==> config.mk <==
export PLATFORM = asap7
export DESIGN_NAME = crc16_frame_ctrl
export DESIGN_NICKNAME = d
export VERILOG_FILES = /design/src/rtl/crc16_pkg.sv /design/src/rtl/crc16.sv /design/src/rtl/crc16_frame_ctrl.sv
export SDC_FILE = /design/constraint.sdc
export NUM_CORES = 1
export LEC_CHECK = 0
export BUFFER_PORTS_ARGS = -buffer_cell BUFx2_ASAP7_75t_R
export CAP_MARGIN = 20
export CORE_MARGIN = 1.5
export CORE_UTILIZATION = 45
export CORNER = BC
export CTS_BUF_LIST = BUFx4_ASAP7_75t_R BUFx8_ASAP7_75t_R
export CTS_CLUSTER_SIZE = 10
export DETAILED_ROUTE_END_ITERATION = 16
export GPL_ROUTABILITY_DRIVEN = 0
export GPL_TIMING_DRIVEN = 0
export PLACE_DENSITY_LB_ADDON = 0.05
export SLEW_MARGIN = 30
export SYNTH_ARGS = -nofsm -noshare
export SYNTH_HDL_FRONTEND = slang
export SYNTH_SLANG_ARGS = --single-unit
==> constraint.sdc <==
# times in ps, capacitances in fF
create_clock -name clk -period 623 [get_ports clk]
set_input_delay 31.15 -clock clk [delete_from_list [all_inputs] [get_ports clk]]
set_output_delay 31.15 -clock clk [all_outputs]
set_load 5 [all_outputs]
==> src/rtl/crc16_pkg.sv <==
`default_nettype none
// ============================================================================
// Module   : crc16_pkg
// Brief    : Shared types, constants and CRC-16 word helper for crc16_frame_ctrl.
// Revision : 1.0
// ============================================================================
package crc16_pkg;

    typedef enum logic [1:0] {
        IDLE    = 2'd0,
        DATA    = 2'd1,
        CRC_OUT = 2'd2,
        STATUS  = 2'd3
    } state_t;

    localparam logic        MODE_GEN    = 1'b0;
    localparam logic        MODE_CHECK  = 1'b1;
    localparam logic [15:0] DEF_SEED    = 16'hFFFF;
    localparam logic [15:0] DEF_XOR_OUT = 16'h0000;
    localparam logic [15:0] CRC_POLY    = 16'h1021;

    // MSB-first CCITT polynomial, one full 16-bit word per call
    function automatic logic [15:0] crc16_word(input logic [15:0] crc_in,
                                               input logic [15:0] data_in);
        logic [15:0] c;
        logic        fb;
        c = crc_in;
        for (int i = 15; i >= 0; i--) begin
            fb = c[15] ^ data_in[i];
            c  = {c[14:0], 1'b0} ^ (fb ? CRC_POLY : 16'h0000);
        end
        return c;
    endfunction

endpackage
`default_nettype wire

==> src/rtl/crc16.sv <==
`default_nettype none
// ============================================================================
// Module   : crc16
// Brief    : Combinational CRC-16 update cell, one 16-bit word per evaluation.
// Revision : 1.0
// ============================================================================
module crc16
    import crc16_pkg::*;
(
    input  logic [15:0] CRC_old,
    input  logic [15:0] Data,
    output logic [15:0] CRC_new
);

    always_comb begin
        CRC_new = crc16_word(CRC_old, Data);
    end

endmodule
`default_nettype wire

==> src/rtl/crc16_frame_ctrl.sv <==
`default_nettype none
// ============================================================================
// Module   : crc16_frame_ctrl
// Brief    : Frame sequencer: forwards a word stream and appends (GEN) or
//            verifies (CHECK) a trailing CRC-16 word.
// Revision : 1.0
// ============================================================================
module crc16_frame_ctrl
    import crc16_pkg::*;
#(
    parameter logic [15:0] SEED    = DEF_SEED,
    parameter logic [15:0] XOR_OUT = DEF_XOR_OUT,
    parameter int unsigned CNT_W   = 16
) (
    input  logic             clk,
    input  logic             reset_n,
    input  logic             start,
    input  logic             mode,
    input  logic             abort,
    input  logic             s_valid,
    output logic             s_ready,
    input  logic [15:0]      s_data,
    input  logic             s_last,
    output logic             m_valid,
    input  logic             m_ready,
    output logic [15:0]      m_data,
    output logic             m_last,
    output logic             busy,
    output logic             done,
    output logic             crc_ok,
    output logic [15:0]      crc_value,
    output logic [CNT_W-1:0] frame_len
);

    state_t             state_q, state_d;
    logic               mode_q, mode_d;
    logic [15:0]        crc_q, crc_d;
    logic [CNT_W-1:0]   cnt_q, cnt_d;
    logic               chk_q, chk_d;
    logic               m_valid_q, m_valid_d;
    logic [15:0]        m_data_q, m_data_d;
    logic               m_last_q, m_last_d;
    logic               done_q, done_d;
    logic               crc_ok_q, crc_ok_d;
    logic [15:0]        crc_value_q, crc_value_d;
    logic [CNT_W-1:0]   frame_len_q, frame_len_d;

    logic [15:0]        crc_next;
    logic [15:0]        crc_final;
    logic               can_load;
    logic               s_hs;

    crc16 u_crc16 (
        .CRC_old (crc_q),
        .Data    (s_data),
        .CRC_new (crc_next)
    );

    assign crc_final = crc_q ^ XOR_OUT;
    assign can_load  = !m_valid_q || m_ready;
    // abort wins over a handshake, so the word is never taken from upstream
    assign s_ready   = (state_q == DATA) && can_load && !abort;
    assign s_hs      = s_valid && s_ready;

    always_comb begin
        state_d     = state_q;
        mode_d      = mode_q;
        crc_d       = crc_q;
        cnt_d       = cnt_q;
        chk_d       = chk_q;
        m_valid_d   = m_valid_q && !m_ready;
        m_data_d    = m_data_q;
        m_last_d    = m_last_q;
        done_d      = 1'b0;
        crc_ok_d    = crc_ok_q;
        crc_value_d = crc_value_q;
        frame_len_d = frame_len_q;

        if (abort && (state_q != IDLE)) begin
            state_d   = IDLE;
            m_valid_d = 1'b0;
        end else begin
            unique case (state_q)
                IDLE: begin
                    if (start) begin
                        mode_d  = mode;
                        crc_d   = SEED;
                        cnt_d   = '0;
                        chk_d   = 1'b0;
                        state_d = DATA;
                    end
                end
                DATA: begin
                    if (s_hs) begin
                        m_valid_d = 1'b1;
                        m_data_d  = s_data;
                        if (!(&cnt_q)) begin
                            cnt_d = cnt_q + CNT_W'(1);
                        end
                        if (!s_last) begin
                            crc_d    = crc_next;
                            m_last_d = 1'b0;
                        end else if (mode_q == MODE_GEN) begin
                            crc_d    = crc_next;
                            m_last_d = 1'b0;
                            state_d  = CRC_OUT;
                        end else begin
                            // received CRC word is compared, never folded
                            chk_d    = (s_data == crc_final);
                            m_last_d = 1'b1;
                            state_d  = STATUS;
                        end
                    end
                end
                CRC_OUT: begin
                    chk_d = 1'b1;
                    if (can_load) begin
                        m_valid_d = 1'b1;
                        m_data_d  = crc_final;
                        m_last_d  = 1'b1;
                        state_d   = STATUS;
                    end
                end
                STATUS: begin
                    if (can_load) begin
                        done_d      = 1'b1;
                        crc_ok_d    = chk_q;
                        crc_value_d = crc_final;
                        frame_len_d = cnt_q;
                        state_d     = IDLE;
                    end
                end
                default: state_d = IDLE;
            endcase
        end
    end

    always_ff @(posedge clk or negedge reset_n) begin
        if (!reset_n) begin
            state_q     <= IDLE;
            mode_q      <= MODE_GEN;
            crc_q       <= SEED;
            cnt_q       <= '0;
            chk_q       <= 1'b0;
            m_valid_q   <= 1'b0;
            m_data_q    <= '0;
            m_last_q    <= 1'b0;
            done_q      <= 1'b0;
            crc_ok_q    <= 1'b0;
            crc_value_q <= '0;
            frame_len_q <= '0;
        end else begin
            state_q     <= state_d;
            mode_q      <= mode_d;
            crc_q       <= crc_d;
            cnt_q       <= cnt_d;
            chk_q       <= chk_d;
            m_valid_q   <= m_valid_d;
            m_data_q    <= m_data_d;
            m_last_q    <= m_last_d;
            done_q      <= done_d;
            crc_ok_q    <= crc_ok_d;
            crc_value_q <= crc_value_d;
            frame_len_q <= frame_len_d;
        end
    end

    assign busy      = (state_q != IDLE);
    assign m_valid   = m_valid_q;
    assign m_data    = m_data_q;
    assign m_last    = m_last_q;
    assign done      = done_q;
    assign crc_ok    = crc_ok_q;
    assign crc_value = crc_value_q;
    assign frame_len = frame_len_q;

endmodule
`default_nettype wire

==> asap7_excerpts/config.mk <==
# From asap7/config.mk (excerpt)
# The design's config.mk overrides what is set with ?=.
export DONT_USE_CELLS          = *x1p*_ASAP7* *xp*_ASAP7*
export DONT_USE_CELLS          += SDF* ICG*
export PLACE_DENSITY ?= 0.60
export MIN_ROUTING_LAYER       ?= M2
export MIN_CLK_ROUTING_LAYER   ?= M4
export MAX_ROUTING_LAYER       ?= M7
==> asap7_excerpts/tech.lef <==
# From asap7/lef/asap7_tech_1x_201209.lef (excerpt)
LAYER M1
  TYPE ROUTING ;
  DIRECTION VERTICAL ;
  PITCH 0.036 ;
  WIDTH 0.018 ;
END M1
LAYER M2
  TYPE ROUTING ;
  DIRECTION HORIZONTAL ;
  WIDTH 0.018 ;
  PITCH 0.045 0.036 ;
END M2
LAYER M3
  TYPE ROUTING ;
  DIRECTION VERTICAL ;
  PITCH 0.036 ;
  WIDTH 0.018 ;
END M3
LAYER M4
  TYPE ROUTING ;
  DIRECTION HORIZONTAL ;
  PITCH 0.048 ;
  WIDTH 0.024 ;
END M4
LAYER M5
  TYPE ROUTING ;
  DIRECTION VERTICAL ;
  PITCH 0.048 ;
  WIDTH 0.024 ;
END M5
LAYER M6
  TYPE ROUTING ;
  DIRECTION HORIZONTAL ;
  PITCH 0.064 ;
  WIDTH 0.032 ;
END M6
LAYER M7
  TYPE ROUTING ;
  DIRECTION VERTICAL ;
  PITCH 0.064 ;
  WIDTH 0.032 ;
  TYPE ROUTING ;
  DIRECTION VERTICAL ;
END M7
# From asap7/lef/asap7sc7p5t_28_R_1x_220121a.lef (excerpt)
SITE asap7sc7p5t
  CLASS CORE ;
  SIZE 0.054 BY 0.270 ;
END asap7sc7p5t
==> asap7_excerpts/setRC.tcl <==
# From asap7/setRC.tcl (excerpt)
# kohm/um and fF/um, for estimates until the routed wires are extracted.
set_layer_rc -layer M2 -resistance 4.62311E-02 -capacitance 1.84542E-01
set_layer_rc -layer M3 -resistance 3.63251E-02 -capacitance 1.53955E-01
set_layer_rc -layer M4 -resistance 2.03083E-02 -capacitance 1.89434E-01
set_layer_rc -layer M5 -resistance 1.93005E-02 -capacitance 1.71593E-01
set_layer_rc -layer M6 -resistance 1.18619E-02 -capacitance 1.76146E-01
set_layer_rc -layer M7 -resistance 1.25311E-02 -capacitance 1.47030E-01
set_wire_rc -signal -resistance 3.23151E-02 -capacitance 1.73323E-01
set_wire_rc -clock -resistance 5.13971E-02 -capacitance 1.44549E-01
==> asap7_excerpts/cells.lib <==
/* An excerpt, not the whole library; the values are those that the flow read. It holds, for a
   selection of cell families, the type with the most total area after synthesis. It also covers
   part of the worst setup path after layout. Some of that path's arcs have their delay table, in
   full. Further tables are examples, with their first few index points only. Units and nominal
   conditions, the same in each file, are given once. Other cells, attributes and tables are
   omitted. */
/* asap7/lib/NLDM/asap7sc7p5t_INVBUF_RVT_FF_nldm_220122.lib.gz */
library (asap7sc7p5t_INVBUF_RVT_FF_nldm_211120) {
  delay_model : table_lookup;
  capacitive_load_unit (1,ff);
  leakage_power_unit : "1pW";
  time_unit : "1ps";
  voltage_unit : "1V";
  input_threshold_pct_fall : 50;
  input_threshold_pct_rise : 50;
  nom_temperature : 0;
  nom_voltage : 0.77;
  output_threshold_pct_fall : 50;
  output_threshold_pct_rise : 50;
  slew_lower_threshold_pct_fall : 10;
  slew_lower_threshold_pct_rise : 10;
  slew_upper_threshold_pct_fall : 90;
  slew_upper_threshold_pct_rise : 90;
  operating_conditions (PVT_0P77V_0C) {
    process : 1;
    temperature : 0;
    voltage : 0.77;
  }
  cell (INVx1_ASAP7_75t_R) {
    area : 0.04374;
    leakage_power () {
      value : 32.6162;
    }
    pin (Y) {
      direction : output;
      function : "!A";
    }
    pin (A) {
      direction : input;
      capacitance : 0.683716;
    }
  }
}
/* asap7/lib/NLDM/asap7sc7p5t_OA_RVT_FF_nldm_211120.lib.gz */
library (asap7sc7p5t_OA_RVT_FF_nldm_211120) {
  lu_table_template (delay_template_7x7_x1) {
    variable_1 : input_net_transition;
    variable_2 : total_output_net_capacitance;
  }
  cell (OA21x2_ASAP7_75t_R) {
    area : 0.10206;
    leakage_power () {
      value : 118.393;
    }
    pin (Y) {
      direction : output;
      function : "(A1 * B) + (A2 * B)";
    }
    pin (A1) {
      direction : input;
      capacitance : 0.618357;
    }
    pin (A2) {
      direction : input;
      capacitance : 0.64849;
    }
    pin (B) {
      direction : input;
      capacitance : 0.636321;
    }
  }
  cell (OAI21x1_ASAP7_75t_R) {
    area : 0.11664;
    pin (Y) {
      direction : output;
      function : "(!A1 * !A2) + (!B)";
      timing () {
        related_pin : "A1";
        timing_sense : negative_unate;
        timing_type : combinational;
        cell_rise (delay_template_7x7_x1) {
          index_1 ("5, 10, 20, 40, 80, 160, 320");
          index_2 ("0.72, 1.44, 2.88, 5.76, 11.52, 23.04, 46.08");
          values ( \
            "7.6241, 9.54004, 13.247, 20.5936, 35.1885, 64.3767, 122.719", \
            "9.12952, 11.0154, 14.7337, 22.0504, 36.7651, 65.9289, 124.215", \
            "11.6419, 13.9745, 17.9575, 25.3339, 39.8842, 68.9281, 127.262", \
            "15.0582, 18.0923, 23.2044, 31.831, 46.4458, 75.3441, 133.735", \
            "19.9028, 23.8258, 30.5066, 41.588, 58.9753, 88.3953, 146.111", \
            "27.3357, 32.2726, 40.6349, 55.1452, 78.124, 113.971, 172.629", \
            "39.0794, 45.3435, 56.0742, 74.0835, 104.022, 150.002, 223.298" \
          );
        }
      }
    }
    pin (A1) {
      direction : input;
      capacitance : 1.23921;
    }
    pin (A2) {
      direction : input;
      capacitance : 1.07892;
    }
    pin (B) {
      direction : input;
      capacitance : 1.37889;
    }
  }
}
/* asap7/lib/NLDM/asap7sc7p5t_SIMPLE_RVT_FF_nldm_211120.lib.gz */
library (asap7sc7p5t_SIMPLE_RVT_FF_nldm_250407) {
  lu_table_template (delay_template_7x7) {
    variable_1 : input_net_transition;
    variable_2 : total_output_net_capacitance;
  }
  power_lut_template (power_template_7x7) {
    variable_1 : input_transition_time;
    variable_2 : total_output_net_capacitance;
  }
  cell (NAND2x1_ASAP7_75t_R) {
    area : 0.08748;
    cell_leakage_power : 73.0228;
    leakage_power () {
      value : 73.0228;
    }
    pin (Y) {
      direction : output;
      function : "(!A) + (!B)";
    }
    pin (A) {
      direction : input;
      capacitance : 1.07898;
    }
    pin (B) {
      direction : input;
      capacitance : 1.08055;
    }
  }
  cell (OR3x2_ASAP7_75t_R) {
    area : 0.10206;
    pin (Y) {
      direction : output;
      function : "(A) + (B) + (C)";
      timing () {
        related_pin : "A";
        timing_sense : positive_unate;
        timing_type : combinational;
        cell_fall (delay_template_7x7) {
          index_1 ("5, 10, 20, 40, 80, 160, 320");
          index_2 ("1.44, 2.88, 5.76, 11.52, 23.04, 46.08, 92.16");
          values ( \
            "22.7368, 25.6574, 30.3851, 38.3175, 52.4881, 79.5631, 133.181", \
            "23.9562, 26.8677, 31.597, 39.5291, 53.6926, 80.7688, 134.41", \
            "26.8068, 29.7121, 34.4338, 42.3575, 56.557, 83.638, 137.268", \
            "32.2855, 35.246, 39.9826, 47.9098, 62.1098, 89.1965, 142.821", \
            "40.2805, 43.2826, 48.1743, 56.2906, 70.7073, 97.8667, 151.453", \
            "52.152, 55.3652, 60.4281, 68.5809, 82.9737, 110.359, 164.051", \
            "70.3984, 73.9392, 79.4132, 87.9408, 102.48, 129.606, 183.379" \
          );
        }
      }
    }
    pin (A) {
      direction : input;
      capacitance : 0.654571;
    }
    pin (B) {
      direction : input;
      capacitance : 0.613134;
    }
    pin (C) {
      direction : input;
      capacitance : 0.643408;
    }
  }
  cell (XNOR2x2_ASAP7_75t_R) {
    area : 0.16038;
    cell_leakage_power : 154.365;
    leakage_power () {
      value : 154.365;
    }
    pin (Y) {
      direction : output;
      function : "(A * B) + (!A * !B)";
      internal_power () {
        related_pin : "B";
        rise_power (power_template_7x7) {
          index_1 ("5, 10, 20");
          index_2 ("1.44, 2.88");
          values ( \
            "1.28126, 1.30148", \
            "1.26902, 1.28803", \
            "1.2616, 1.28099" \
          );
        }
      }
    }
    pin (A) {
      direction : input;
      capacitance : 1.08224;
    }
    pin (B) {
      direction : input;
      capacitance : 1.01434;
    }
  }
}
/* asap7/lib/NLDM/asap7sc7p5t_SEQ_RVT_FF_nldm_220123.lib */
library (asap7sc7p5t_SEQ_RVT_FF_nldm_220123) {
  power_lut_template (passive_power_template_7x1) {
    variable_1 : input_transition_time;
  }
  cell (DFFASRHQNx1_ASAP7_75t_R) {
    area : 0.37908;
    leakage_power () {
      value : 190.671;
    }
    pin (QN) {
      direction : output;
      function : "IQN";
    }
    pin (CLK) {
      direction : input;
      capacitance : 0.503152;
      internal_power () {
        when : "(!D * !RESETN * !SETN * !QN)";
        rise_power (passive_power_template_7x1) {
          index_1 ("5, 10");
          values ( \
            "0.3345, 0.32966" \
          );
        }
      }
    }
    pin (D) {
      direction : input;
      capacitance : 0.623429;
    }
    pin (RESETN) {
      direction : input;
      capacitance : 0.802909;
    }
    pin (SETN) {
      direction : input;
      capacitance : 1.16446;
    }
    ff (IQN,IQNN) {
      clear : "!SETN";
      clocked_on : "CLK";
      next_state : "!D";
      preset : "!RESETN";
    }
  }
}
# ---- The excerpt's cells in the synthesized netlist
# cell_type n area_um2
set synth_cell_usage {}
lappend synth_cell_usage {DFFASRHQNx1 88 33.359}
lappend synth_cell_usage {XNOR2x2 41 6.576}
lappend synth_cell_usage {NAND2x1 67 5.861}
lappend synth_cell_usage {OA21x2 51 5.205}
lappend synth_cell_usage {INVx1 67 2.931}
lappend synth_cell_usage {OAI21x1 12 1.400}
lappend synth_cell_usage {OR3x2 1 0.102}
lappend synth_cell_usage {{other types (27)} 178 19.071}
lappend synth_cell_usage {{all cells} 505 74.504}

# ---- Worst setup path after layout, arc by arc
# Extracted parasitics: loads include the wires, and delays are computed at the effective capacitance, not at the whole load.
dict set report layout_launch {
  path_type {register to register}
  launch_clk_at_ps 47.6
}
# cell_type pins edges input_wire_delay_ps input_slew_ps output_load_fF arc_delay_ps
set layout_path_arcs {}
lappend layout_path_arcs {DFFASRHQNx1 {CLK to QN} {rise to fall} 0.0 19.9 5.66 60.1}
lappend layout_path_arcs {OR4x2 {B to Y} {fall to fall} 0.4 41.3 5.03 44.4}
lappend layout_path_arcs {OR3x2 {A to Y} {fall to fall} 0.8 23.0 5.53 34.5}
lappend layout_path_arcs {OR5x2 {E to Y} {fall to fall} 0.9 21.7 5.87 50.1}
lappend layout_path_arcs {OAI21x1 {A1 to Y} {fall to rise} 1.5 27.5 4.29 23.6}
lappend layout_path_arcs {BUFx6f {A to Y} {rise to rise} 0.5 34.0 9.58 21.1}
lappend layout_path_arcs {AO21x1 {B to Y} {rise to rise} 0.8 14.4 0.86 13.2}
lappend layout_path_arcs {OA21x2 {A2 to Y} {rise to rise} 0.1 9.0 0.73 15.0}
dict set report layout_capture {
  arrival_ps 314.5
  t_required_ps 658.6
  setup_slack_ps 344.1
}

==> impl_metrics.csv <==
group,metric,value,unit
setup_path,crit_type,"flip-flop to flip-flop",
sta,layout_setup_ws,344,ps
routing,vias,5231,
die,core.rowCount,47,
yosys,synth_comb_area_leader,"compound AO/OA/AOI/OAI gates",
yosys,synth_top_area_cell,"DFFASRHQNx1",
placed_design,place_area,87.2,sq um
setup_path,critPathSlowestCell,"DFFASRHQNx1",
min_path,worstHoldPathType,"input port to flip-flop",
global_routing,grt_overflow,0,
pwr,ir_drop,4.37,mV
die,die_w,15.9,um
die,ios,78,
routing,first_pass_iters,3,
pwr,p_total,1.40,mW
yosys,synth_cells,505,
routing,post-route-drc-count,0,
yosys,synth_adder_area_share,0,%
setup_path,worstPathMaxFanout,10,
sta,fin_crit_sh,44.8,%
finish,layout_common_cells,"BUFx2 (107), DFFASRHQNx1 (88), TIEHIx1 (88), INVx1 (67), NAND2x1 (67)",
yosys,syn-cell-area,74.5,sq um
global_routing,grt_use_total,7.80,%
clock_network,ctsResizeCount,0,
setup_path,crit_chain,"OR4x2 -> OR3x2 -> OR5x2 -> OAI21x1 -> BUFx6f -> AO21x1 -> OA21x2",
pwr,clkPwrFrac,8.9,%
yosys,synth.area.top_cells,"DFFASRHQNx1 (45%), XNOR2x2 (8.8%), NAND2x1 (7.9%), OA21x2 (7.0%), INVx1 (3.9%)",
clock_network,cts_max_path_buffers,2,
pwr,power_density,15700,nW/um^2
global_routing,grt_pass1_vias,4660,
yosys,synthSimpleGateAreaFrac,17.0,%
clock_network,cts-buffers-inserted,9,
finish,final_area,89.1,sq um
die,start_util,45.7,%
pwr,power_frac_comb,63.2,%
clock_network,htree_levels,3,
job,cap_violations,0,
sta,fmax,3590,MHz
clock_network,clk-insertion-delay-late,49,ps
placed_design,hpwl,1.20,mm
global_routing,grt_pass1_wl,2.47,mm
routing,vias_per_cell,6.67,
finish,fillers,915,
setup_path,end_kind,"flip-flop",
die,core,163,sq um
routing,post_drt_wl_per_cell,2.04,um
yosys,yosysSeqAreaShare,44.8,%
pwr,power_switching,589,uW
sta,final.setup.tns,0,ps
die,die-area,252,sq um
placed_design,io_buffers,76,
routing,routed_wl,1.60,mm
sta,setup_viol,0,
finish,diodes,0,
yosys,avgSynthCellArea,0.148,sq um
setup_path,required,659,ps
setup_path,startpoint_type,"flip-flop",
setup_path,max_stage_delay,60,ps
clock_network,cts_tree,"built",
finish,synthToLayoutAreaGrowth,19.6,%
clock_network,cts_sinks,88,
sta,slew_headroom,82.8,%
yosys,yosys_warnings,1,
global_routing,grt_max_degree,44,
finish,fin_nets,709,
routing,drt_first_iter_violations,184,
placed_design,dp_worst_setup_slack,350,ps
yosys,synth-compound-area-share,20.2,%
sta,hold_violations,0,
finish,layout_commonest_cell,"BUFx2",
pwr,swShare,42.1,%
sta,finalClockSkew,3.59,ps
yosys,synth_top_area_share,44.8,%
routing,drtAntennaViolNets,0,
die,die_y,15.9,um
finish,drive_above_1_share,38.3,%
status,status,"finished clean",
clock_network,cts_root_buf,"BUFx4",
yosys,synth_xor_area_share,10.8,%
yosys,ys_seq_elements,88,
clock_network,clkSlewWorstSetupHoldPaths,20,ps
yosys,synth.distinct_cells,34,
pwr,p_int,809,uW
sta,finalCriticalPeriod,279,ps
pwr,power_leakage,47.8,nW
sta,worst_pin_slew,55.0,ps
sta,slew_viol_final,0,
setup_path,arrival,315,ps
sta,rsz0062_at_grt,"no",
pwr,seqPwrFrac,27.9,%
==> metrics by stage <==
stage	cells	util (%)	hold slack, ps
after global placement	762	53.1	39.2
final	784	54.6	5.44
after global routing	784	54.6	2.67
after floorplan	592	-	5.36
after detailed placement	764	53.5	35.6
after CTS	784	54.6	3.51
==> power groups by stage <==
stage	clock [mW]	sequential (mW)	combinational [mW]
floorplan	0	0.388	0.746
global placement	0	0.397	0.874
detailed placement	0	0.397	0.882
CTS	0.127	0.391	0.885
global route	0.134	0.395	0.915
finish	0.124	0.390	0.884
==> worst paths after layout <==
path	slack, ps	start	depth (start not counted)	end
max	344	cnt_q[1]$_DFFE_PN0P_	7	cnt_q[7]$_DFFE_PN0P_
max in group asynchronous	581	reset_n	3	crc_final[12]$_DFFE_PN1P_
min in group asynchronous	6	reset_n	3	m_data[1]$_DFFE_PN0P_
max reg2reg	344	cnt_q[1]$_DFFE_PN0P_	7	cnt_q[7]$_DFFE_PN0P_
min reg2reg	39	m_data[12]$_DFFE_PN0P_	1	m_data[12]$_DFFE_PN0P_
min	5	mode	3	mode_q$_DFFE_PN0P_
==> synthesized netlist by cell type <==
cell / number
AND2x2: 3
AND3x1: 4
AND4x1: 2
AND5x1: 7
AO21x1: 13
AO21x2: 1
AO221x1: 1
AO31x2: 1
AOI21x1: 25
AOI22x1: 11
BUFx2: 28
BUFx6f: 3
DFFASRHQNx1: 88
INVx1: 67
NAND2x1: 67
NOR2x1: 9
NOR3x1: 1
NOR3x2: 1
OA211x2: 17
OA21x2: 51
OAI21x1: 12
OAI22x1: 2
OR2x2: 5
OR2x4: 1
OR3x1: 15
OR3x2: 1
OR3x4: 1
OR4x1: 12
OR4x2: 2
OR5x1: 2
OR5x2: 1
TIEHIx1: 1
XNOR2x2: 41
XOR2x2: 9
==> sequential cells by signal (all words and copies together) (netlist names) <==
signal,count
chk_q,1
cnt_q,16
crc_final,16
crc_ok,1
crc_value,16
done,1
frame_len,16
m_data,16
m_last,1
m_valid,1
mode_q,1
state_q,2
==> layout make-up <==
| type | count | area [sq um] | share of cell area, % |
|---|---|---|---|
| clock inverters | 3 | 0.219 | 0.245 |
| inverters | 67 | 2.93 | 3.29 |
| plain buffers | 31 | 2.48 | 2.78 |
| repair buffers | 82 | 6.49 | 7.28 |
| flip-flops and latches | 88 | 33.4 | 37.4 |
| clock buffers | 13 | 1.33 | 1.49 |
| well taps | 94 | 2.74 | 3.08 |
| tie cells | 88 | 3.85 | 4.32 |
| multi-input cells | 318 | 35.7 | 40.1 |
==> repair_timing <==
action	in CTS	in global routing
hold buffers	4	0
hold endpoints to repair	11	0
setup buffers	0	0
endpoints found under the setup margin	0	0
==> logic make-up (layout without fill, tap and decap cells) <==
logic type                count (synthesis)  after routing
xor gates and xnor gates                 50             50
AOI/OAI and AO/OA                       134            134
DFF                                      88             88
and+or+nand+nor                         134            134
other                                     1             88
buffers and inverters                    98            196
==> metal layers <==
layer | share of wire, % | vias to the layer above | routed length (um) | track usage (%)
M1 | - | 1942 | - | -
M2 | 44 | 2999 | 709 | 20.1
M3 | 45 | 246 | 712 | 14.0
M4 | 8.3 | 44 | 133 | 2.10
M5 | 2.7 | 0 | 43 | 2.19
M6 | 0 | 0 | 0 | 0
M7 | 0 | - | 0 | 0
==> worst max-delay path, delay by kind of cell, from the launching register on <==
kind,cells,cell delay [ps]
simple gates,3,129
compound gates,3,52
flops,1,60
buf+inv,1,21
(Power assumes the default switching activity.)
